$ cat config.mk
export PLATFORM = ihp-sg13g2
export DESIGN_NAME = hub75_scanner
export DESIGN_NICKNAME = d
export VERILOG_FILES = /design/src/rtl/hub75_scanner.sv
export SDC_FILE = /design/constraint.sdc
export NUM_CORES = 1
export LEC_CHECK = 0
export BUFFER_PORTS_ARGS = -buffer_cell sg13g2_buf_2
export CELL_PAD_IN_SITES_DETAIL_PLACEMENT = 1
export CELL_PAD_IN_SITES_GLOBAL_PLACEMENT = 1
export CORE_ASPECT_RATIO = 0.75
export CORE_MARGIN = 20
export CORE_UTILIZATION = 40
export CTS_BUF_LIST = sg13g2_buf_16
export CTS_CLUSTER_SIZE = 5
export DETAILED_ROUTE_END_ITERATION = 8
export PLACE_DENSITY_LB_ADDON = 0.12
export SYNTH_ARGS = -nofsm -noshare
export SYNTH_HDL_FRONTEND = slang
export SYNTH_SLANG_ARGS = --single-unit
$ cat constraint.sdc
create_clock -name clk_in -period 1.8 [get_ports clk_in]
set_input_delay 0.27 -clock clk_in [delete_from_list [all_inputs] [get_ports clk_in]]
set_output_delay 0.27 -clock clk_in [all_outputs]
set_load 0.02 [all_outputs]
$ cat src/rtl/hub75_scanner.sv
// HUB75 1/16-scan panel scanner: fetches RGB565 pixels from the frame
// buffer, shifts one bit-plane per pass and applies BCM brightness.
module hub75_scanner #(
  parameter int BRIGHTNESS_BASE       = 8,
  parameter int DISPLAY_COUNTER_WIDTH = 12
) (
  input  logic        clk_in,
  input  logic        reset,
  input  logic [2:0]  rgb_enable,
  input  logic [5:0]  brightness_enable,
  output logic [11:0] ram_address,
  output logic        ram_read_enable,
  input  logic [7:0]  ram_data_in,
  output logic [2:0]  hub75_rgb1,
  output logic [2:0]  hub75_rgb2,
  output logic        hub75_clk,
  output logic        hub75_latch,
  output logic        hub75_oe_n,
  output logic [3:0]  hub75_row_addr,
  output logic        frame_start
);

  localparam int CW = DISPLAY_COUNTER_WIDTH;

  typedef enum logic [1:0] {
    S_FETCH,
    S_LATCH,
    S_DISPLAY
  } state_e;

  // Sequencer state describes the cycle issued at the next edge;
  // every output is registered from it.
  state_e         state_q, state_d;
  logic [2:0]     sub_q, sub_d;
  logic [5:0]     col_q, col_d;
  logic [3:0]     row_q, row_d;
  logic [2:0]     plane_q, plane_d;
  logic [CW-1:0]  cnt_q, cnt_d;
  logic           oe_en_q, oe_en_d;

  logic [7:0]     top_hi_q, top_hi_d;
  logic [7:0]     top_lo_q, top_lo_d;
  logic [7:0]     bot_hi_q, bot_hi_d;

  logic [11:0]    addr_q, addr_d;
  logic           ren_q, ren_d;
  logic [2:0]     rgb1_q, rgb1_d;
  logic [2:0]     rgb2_q, rgb2_d;
  logic           hclk_q, hclk_d;
  logic           latch_q, latch_d;
  logic           oe_n_q, oe_n_d;
  logic [3:0]     row_addr_q, row_addr_d;
  logic           fstart_q, fstart_d;

  logic [CW-1:0]  disp_len;
  logic [CW-1:0]  disp_last;
  logic           disp_en;

  assign disp_len  = CW'(BRIGHTNESS_BASE) << plane_q;
  assign disp_last = disp_len - CW'(1);

  // RGB565 -> one bit of each 6-bit channel, colour-gated.
  function automatic logic [2:0] decode(
    input logic [7:0] hi,
    input logic [7:0] lo,
    input logic [2:0] p,
    input logic [2:0] en
  );
    logic [5:0] r6;
    logic [5:0] g6;
    logic [5:0] b6;
    r6 = {hi[7:3], hi[7]};
    g6 = {hi[2:0], lo[7:5]};
    b6 = {lo[4:0], lo[4]};
    return {b6[p] & en[2], g6[p] & en[1], r6[p] & en[0]};
  endfunction

  // Next sequencer state, pixel capture and registered output values.
  always_comb begin
    state_d    = state_q;
    sub_d      = sub_q;
    col_d      = col_q;
    row_d      = row_q;
    plane_d    = plane_q;
    cnt_d      = cnt_q;
    oe_en_d    = oe_en_q;
    top_hi_d   = top_hi_q;
    top_lo_d   = top_lo_q;
    bot_hi_d   = bot_hi_q;
    addr_d     = addr_q;
    ren_d      = 1'b0;
    rgb1_d     = rgb1_q;
    rgb2_d     = rgb2_q;
    hclk_d     = 1'b0;
    latch_d    = 1'b0;
    oe_n_d     = 1'b1;
    row_addr_d = row_addr_q;
    fstart_d   = 1'b0;
    disp_en    = oe_en_q;

    unique case (state_q)
      S_FETCH: begin
        unique case (sub_q)
          3'd0: begin
            addr_d   = {1'b0, row_q, col_q, 1'b1};
            ren_d    = 1'b1;
            fstart_d = (row_q == 4'd0) && (col_q == 6'd0) &&
                       (plane_q == 3'd5);
          end
          3'd1: begin
            addr_d = {1'b0, row_q, col_q, 1'b0};
            ren_d  = 1'b1;
          end
          3'd2: begin
            addr_d   = {1'b1, row_q, col_q, 1'b1};
            ren_d    = 1'b1;
            top_hi_d = ram_data_in;
          end
          3'd3: begin
            addr_d   = {1'b1, row_q, col_q, 1'b0};
            ren_d    = 1'b1;
            top_lo_d = ram_data_in;
          end
          3'd4: begin
            bot_hi_d = ram_data_in;
          end
          default: begin
            hclk_d = 1'b1;
            rgb1_d = decode(top_hi_q, top_lo_q, plane_q, rgb_enable);
            rgb2_d = decode(bot_hi_q, ram_data_in, plane_q, rgb_enable);
          end
        endcase
        if (sub_q == 3'd5) begin
          sub_d = 3'd0;
          if (col_q == 6'd63) begin
            col_d   = 6'd0;
            state_d = S_LATCH;
          end else begin
            col_d = col_q + 6'd1;
          end
        end else begin
          sub_d = sub_q + 3'd1;
        end
      end
      S_LATCH: begin
        latch_d    = 1'b1;
        row_addr_d = row_q;
        cnt_d      = '0;
        state_d    = S_DISPLAY;
      end
      S_DISPLAY: begin
        if (cnt_q == '0) disp_en = brightness_enable[plane_q];
        oe_en_d = disp_en;
        oe_n_d  = ~disp_en;
        if (cnt_q == disp_last) begin
          cnt_d   = '0;
          state_d = S_FETCH;
          if (plane_q == 3'd0) begin
            plane_d = 3'd5;
            row_d   = row_q + 4'd1;
          end else begin
            plane_d = plane_q - 3'd1;
          end
        end else begin
          cnt_d = cnt_q + CW'(1);
        end
      end
      default: begin
        state_d = S_FETCH;
      end
    endcase
  end

  // State and output registers with synchronous reset.
  always_ff @(posedge clk_in) begin
    if (reset) begin
      state_q    <= S_FETCH;
      sub_q      <= 3'd0;
      col_q      <= 6'd0;
      row_q      <= 4'd0;
      plane_q    <= 3'd5;
      cnt_q      <= '0;
      oe_en_q    <= 1'b0;
      top_hi_q   <= 8'd0;
      top_lo_q   <= 8'd0;
      bot_hi_q   <= 8'd0;
      addr_q     <= 12'd0;
      ren_q      <= 1'b0;
      rgb1_q     <= 3'd0;
      rgb2_q     <= 3'd0;
      hclk_q     <= 1'b0;
      latch_q    <= 1'b0;
      oe_n_q     <= 1'b1;
      row_addr_q <= 4'd0;
      fstart_q   <= 1'b0;
    end else begin
      state_q    <= state_d;
      sub_q      <= sub_d;
      col_q      <= col_d;
      row_q      <= row_d;
      plane_q    <= plane_d;
      cnt_q      <= cnt_d;
      oe_en_q    <= oe_en_d;
      top_hi_q   <= top_hi_d;
      top_lo_q   <= top_lo_d;
      bot_hi_q   <= bot_hi_d;
      addr_q     <= addr_d;
      ren_q      <= ren_d;
      rgb1_q     <= rgb1_d;
      rgb2_q     <= rgb2_d;
      hclk_q     <= hclk_d;
      latch_q    <= latch_d;
      oe_n_q     <= oe_n_d;
      row_addr_q <= row_addr_d;
      fstart_q   <= fstart_d;
    end
  end

  assign ram_address     = addr_q;
  assign ram_read_enable = ren_q;
  assign hub75_rgb1      = rgb1_q;
  assign hub75_rgb2      = rgb2_q;
  assign hub75_clk       = hclk_q;
  assign hub75_latch     = latch_q;
  assign hub75_oe_n      = oe_n_q;
  assign hub75_row_addr  = row_addr_q;
  assign frame_start     = fstart_q;

endmodule

==> results.cfg, run 1 <==
[run_status]
outcome = finished, violations left
failed_checks = fanout limit

[setup_path]
worstPathMaxFanout = 6
path_class = register to register
ff2ff_path_depth = 9
critical_path.endpoint_type = register
r2r_slack_ns = 0.23
worst-endpoint-arrival_ns = 1.67
crit_path_start_kind = register
worst-endpoint-required_ns = 1.90

[synthesis]
mappedNetlistArea_mm2 = 0.00802
synth_xor_area_frac = 0.0235
syn-mean-instance-area_um2 = 16.9
yosys_warnings = 1
synth_comb_area_leader = simple AND/OR/NAND/NOR gates
synthesis.instances = 473
synth.mux.area_fraction = 0.0799
synth-seq-cells = 82
sequential_share_of_the_synthesized_area = 0.501
synth.lib_cells_used.distinct = 33
synth_compound_area_frac = 0.0859
synth_simple_gate_area_share = 0.245

[global_routing]
antenna_found_initial = 0
gr-usage-all-layers = 0.0707
first_global_vias = 3968
pin_count_of_the_biggest_net_entering_global_routing = 17
globalRoute.totalOverflow = 0
first_pass_grt_wire_length_um = 26800

[power]
peak_ir_drop_on_the_vdd_network_mv = 16.3
design_power_total_mw = 4.70
p_leak_nw = 582
power-per-cell-area_mw_per_mm2 = 487

[timing]
fin_crit_ns = 1.57
final.setup.tns_ns = 0
slew_headroom = 0.841
actual_transition_at_the_worst_max_transition_pin_ns = 0.399
setup-violations-final = 0
maxClockFrequency_mhz = 635
fin_ws_ns = 0.226
hold_ws_ns = 0.255
layout_worst_path_cycle_share = 0.874
timing_hold_violations_final = 0
timing.clock.skew_ns = 0.00369
fanout_violations = 1
rsz0062_at_grt = no
slew_violations = 0

[drt]
avgRoutedWirePerCell_um = 26.5
wl_metal2_um = 8700
dr_total_vias = 3445
vias_per_cell = 5.53
ant_nets = 0
drt_pass1_iterations = 4
drc = 0
metal4RoutedLength_um = 100
routed-wl-metal3_um = 7710
route.final.wire_length_um = 16500
initialDrtViolationCount = 167

[min_path]
class_of_the_most_critical_hold_timing_path = input pin to register
min_delay_path_depth = 2

[final_layout]
antenna_cells = 0
stdcell_count = 623
layout.core_utilization = 0.505
fin_nets = 630
syn_to_final_growth_pct = 20.5
final_layout_size_suffix_gt1_frac = 0.111
finalInstanceArea_mm2 = 0.00966

[clock_network]
cts.repair_timing.setup_buffer_count = 0
cts_buffer_depth = 2
clkLatencyLatePin_ns = 0.21
cts_tree = done
cts_repair_resize_count = 0
total_cts_buffers = 17
clkSinkCount = 82
ctsHtreeMaxLevel = 4
cts-root-buf = sg13g2_buf_16
clk_pin_slew_worst_paths_ns = 0.03
post_cts_hold_buffer_count = 0

[floorplan]
std_cell_rows = 31
start_util = 0.419
taps = 0
core_mm2 = 0.0191
die_y_um = 163
fp.dieW_um = 203
floorplan.die_area_mm2 = 0.0331
ioPinCount = 46

[placed_design]
io_buffer_count = 45
dp_wirelength_um = 12700
dpl_worst_slack_ns = 0.250
post-place-cells = 592
place_congestion = 0.505
placed_cell_area_mm2 = 0.00881

[job]
number_of_violations_of_the_max_capacitance_limit = 0
## sequential cells by signal, indices dropped and copies added, names as in the netlist, 4 cells and up
register,cells
col_q,6
bot_hi_q,8
cnt_q,12
top_lo_q,8
row_q,4
hub75_row_addr,4
top_hi_q,8
ram_address,12
## cell usage in the layout (no fill, tap or decap)
cell,synthesis,routed
sg13g2_a21o_1,2,2
sg13g2_a21oi_1,36,36
sg13g2_a22oi_1,16,16
sg13g2_and2_1,10,10
sg13g2_and3_1,2,2
sg13g2_and4_1,4,4
sg13g2_buf_1,16,36
sg13g2_buf_16,1,17
sg13g2_buf_2,18,46
sg13g2_dfrbpq_1,82,82
sg13g2_inv_1,6,20
sg13g2_mux2_1,29,29
sg13g2_mux4_1,3,3
sg13g2_nand2_1,64,64
sg13g2_nand2b_1,19,19
sg13g2_nand3_1,12,12
sg13g2_nand3b_1,2,2
sg13g2_nand4_1,6,6
sg13g2_nor2_1,42,42
sg13g2_nor2b_1,29,29
sg13g2_nor3_1,10,10
sg13g2_nor3_2,4,4
sg13g2_nor4_1,3,3
sg13g2_nor4_2,2,2
sg13g2_o21ai_1,18,18
sg13g2_or2_1,8,8
sg13g2_or3_1,2,2
sg13g2_or4_1,4,4
sg13g2_tiehi,1,82
sg13g2_xnor2_1,8,8
sg13g2_xor2_1,5,5
## cell type report
| cell class | instances | area [um2] |
|---|---|---|
| fill | 1313 | 9470 |
| sequential | 82 | 4020 |
| multi-input combinational | 340 | 3490 |
| clock buffer | 17 | 771 |
| timing repair buffer | 82 | 679 |
| tie | 82 | 595 |
| clock inverter | 14 | 76.2 |
| inverter | 6 | 32.7 |
## Yosys cell counts
master           instances  share of area
sg13g2_buf_8             2         0.0059
sg13g2_nor3_1           10          0.011
sg13g2_buf_16            1         0.0057
sg13g2_nand4_1           6         0.0081
sg13g2_xor2_1            5         0.0091
sg13g2_inv_1             6         0.0041
sg13g2_nor4_2            2         0.0054
sg13g2_a21oi_1          36          0.041
sg13g2_a22oi_1          16          0.022
sg13g2_and4_1            4         0.0072
sg13g2_mux2_1           29          0.066
sg13g2_nand2_1          64          0.058
sg13g2_nor2_1           42          0.038
sg13g2_nand3_1          12          0.014
sg13g2_or2_1             8         0.0091
sg13g2_buf_4             7          0.013
sg13g2_buf_1            16          0.014
sg13g2_nor4_1            3         0.0041
sg13g2_nor2b_1          29          0.033
sg13g2_or3_1             2         0.0032
sg13g2_tiehi             1        0.00091
sg13g2_nand3b_1          2         0.0032
sg13g2_o21ai_1          18          0.020
sg13g2_xnor2_1           8          0.014
sg13g2_and2_1           10          0.011
sg13g2_nor3_2            4         0.0081
sg13g2_mux4_1            3          0.014
sg13g2_and3_1            2         0.0032
sg13g2_or4_1             4         0.0072
sg13g2_dfrbpq_1         82           0.50
sg13g2_a21o_1            2         0.0032
sg13g2_nand2b_1         19          0.022
sg13g2_buf_2            18          0.020
## layer usage
metal   part of all wire  vias up  global-route usage
Metal5                 0        -                   0
Metal4            0.0061        0                   0
Metal3              0.47       15               0.118
Metal2              0.53     1559               0.171
Metal1                 -     1871                   -
## cell families (layout without fill, tap and decap cells)
kind of cell,count (synthesis),in the layout
DFF,82,82
xor gates and xnor gates,13,13
muxes,32,32
buffers and inverters,50,119
other,1,82
and+or+nand+nor,223,223
AOI/OAI and AO/OA,72,72
## worst paths after layout
kind	start	to
worst min register to register	hub75_row_addr[1]	hub75_row_addr[1]
worst max register to register	plane_q[1]	plane_q[2]
worst min-delay path	reset	cnt_q[1]
worst max-delay path	plane_q[1]	plane_q[2]
## report_power, final
part | total (mW) | internal, mW | switching [mW]
combinational | 0.166 | 0.0682 | 0.0975
sequential | 2.51 | 2.50 | 0.0146
clock | 2.02 | 1.39 | 0.636
## critical path, stage by stage (launching register included)
cell	delay, ns
sg13g2_dfrbpq_1	0.20
sg13g2_buf_1	0.18
sg13g2_nand2b_1	0.11
sg13g2_a21oi_1	0.08
sg13g2_o21ai_1	0.14
sg13g2_nand4_1	0.15
sg13g2_buf_1	0.17
sg13g2_buf_1	0.13
sg13g2_nor3_2	0.09
sg13g2_mux2_1	0.18
Power figures use the tool's default switching activity.
==> inputs of run 2 (changes only) <==
--- a/config.mk
+++ b/config.mk
@@ -10,7 +10,7 @@
 export CELL_PAD_IN_SITES_GLOBAL_PLACEMENT = 1
 export CORE_ASPECT_RATIO = 0.75
 export CORE_MARGIN = 20
-export CORE_UTILIZATION = 40
+export CORE_UTILIZATION = 48
 export CTS_BUF_LIST = sg13g2_buf_16
 export CTS_CLUSTER_SIZE = 5
 export DETAILED_ROUTE_END_ITERATION = 8
==> constraint.sdc (replaced) <==
create_clock -name clk_in -period 1.5 [get_ports clk_in]
set_input_delay 0.225 -clock clk_in [delete_from_list [all_inputs] [get_ports clk_in]]
set_output_delay 0.225 -clock clk_in [all_outputs]
set_load 0.02 [all_outputs]
==> results.cfg, run 2 (synthesized netlist as in run 1, its figures left out) <==
[global_routing]
antenna_found_initial = 0
first_pass_grt_wire_length_um = 26100
first_global_vias = 3906
globalRoute.totalOverflow = 0
gr-usage-all-layers = 0.0781
pin_count_of_the_biggest_net_entering_global_routing = 17

[run_status]
outcome = finished, violations left
failed_checks = fanout limit

[timing]
fanout_violations = 1
final.setup.tns_ns = 0
timing.clock.skew_ns = 0.00452
setup-violations-final = 0
hold_ws_ns = 0.207
fin_ws_ns = 0.107
fin_crit_ns = 1.39
actual_transition_at_the_worst_max_transition_pin_ns = 0.278
layout_worst_path_cycle_share = 0.929
maxClockFrequency_mhz = 718
timing_hold_violations_final = 0
slew_violations = 0
slew_headroom = 0.889

[final_layout]
mostFrequentLayoutCells = sg13g2_dfrbpq_1, sg13g2_tiehi, sg13g2_nand2_1, sg13g2_buf_2, sg13g2_nor2_1
syn_to_final_growth_pct = 21.8
antenna_cells = 0
final_layout_size_suffix_gt1_frac = 0.124
fin_nets = 642
finalInstanceArea_mm2 = 0.00977

[placed_design]
io_buffer_count = 45
placed_cell_area_mm2 = 0.00891
dpl_worst_slack_ns = 0.0685
dp_wirelength_um = 12300
place_congestion = 0.498

[clock_network]
total_cts_buffers = 17
clk_pin_slew_worst_paths_ns = 0.03
ctsHtreeMaxLevel = 4
cts-root-buf = sg13g2_buf_16
clkSinkCount = 82
cts_buffer_depth = 2
cts_tree = done
clkLatencyLatePin_ns = 0.22
cts.repair_timing.setup_buffer_count = 0

[power]
peak_ir_drop_on_the_vdd_network_mv = 19.4
design_power_total_mw = 5.62
power-per-cell-area_mw_per_mm2 = 576
p_leak_nw = 362

[floorplan]
taps = 0
std_cell_rows = 28
core_mm2 = 0.0157
fp.dieW_um = 189
ioPinCount = 46
die_y_um = 152
floorplan.die_area_mm2 = 0.0287
start_util = 0.509

[min_path]
worst_hold_path_startpoint = reset
class_of_the_most_critical_hold_timing_path = input pin to register
min_delay_path_depth = 2
min_to = hub75_row_addr[3]

[setup_path]
worst-endpoint-arrival_ns = 1.49
crit_path_start_kind = register
path_class = register to register
r2r-start = plane_q[1]
reg2reg_to = plane_q[2]
r2r_slack_ns = 0.11
worst-endpoint-required_ns = 1.59
critical_path.endpoint_type = register
ff2ff_path_depth = 9
worstPathMaxFanout = 7

[drt]
drc = 0
route.final.wire_length_um = 16200
initialDrtViolationCount = 220
ant_nets = 0
dr_total_vias = 3550
avgRoutedWirePerCell_um = 25.5
vias_per_cell = 5.59
drt_pass1_iterations = 4

[job]
number_of_violations_of_the_max_capacitance_limit = 0
==> run 2: cell count changes in the layout (fill, tap and decap cells not counted) <==
cell / previous run / this run
sg13g2_buf_2: 46 / 55
sg13g2_buf_4: 0 / 1
sg13g2_buf_1: 36 / 38
==> run 2: cell type report <==
type / count / area (um2)
Clock buffer: 17 / 771
Sequential cell: 82 / 4020
Timing Repair Buffer: 94 / 789
Fill cell: 1045 / 5980
Tie cell: 82 / 595
Multi-Input combinational cell: 340 / 3490
Inverter: 6 / 32.7
Clock inverter: 14 / 76.2
==> run 2: worst max-delay path, cell delays in order (launching register included) <==
cell and delay, ns:
sg13g2_dfrbpq_1 0.21, sg13g2_buf_2 0.13, sg13g2_nand2b_1 0.09, sg13g2_a21oi_1 0.07
sg13g2_o21ai_1 0.15, sg13g2_nand4_1 0.14, sg13g2_buf_4 0.13, sg13g2_buf_1 0.10
sg13g2_nor3_2 0.09, sg13g2_mux2_1 0.17
==> run 2: what timing repair did <==
| item | CTS | global route |
|---|---|---|
| hold buffers | 0 | 0 |
| endpoints found under the setup margin | 0 | 7 |
| endpoints found under the hold margin | 0 | 0 |
| resized for setup | 0 | 5 |
==> run 2: stage by stage <==
step,cells,utilization
floorplan,554,-
global placement,604,0.566
detailed placement,604,0.566
CTS,635,0.619
global route,635,0.620
finish,635,0.620
==> run 2: how the worst max path moves through the flow <==
stage                     cells past startpoint         end  slack, ns       start
final                                         9  plane_q[2]       0.11  plane_q[1]
after global routing                          9  plane_q[2]     -0.009  plane_q[1]
after CTS                                     9  plane_q[2]       0.07  plane_q[1]
after detailed placement                      9  plane_q[2]       0.07  plane_q[1]
after global placement                        9  plane_q[2]       0.14  plane_q[1]
after floorplan                               8    row_q[0]       0.22  plane_q[1]
==> run 2: report_power, final <==
group          internal (mW)  switching [mW]  total (mW)
Combinational         0.0832           0.117       0.201
Sequential              3.00          0.0171        3.01
Clock                   1.66           0.749        2.41
Total                   4.74           0.884        5.62
==> run 2: metal layers <==
metal | up-vias | global-route usage | routed length [um] | part of all wire
Metal3 | 32 | 0.123 | 7000 | 0.43
Metal5 | - | 0 | 0 | 0
Metal1 | 1903 | - | - | -
Metal4 | 0 | 0 | 111 | 0.0069
Metal2 | 1615 | 0.197 | 9080 | 0.56
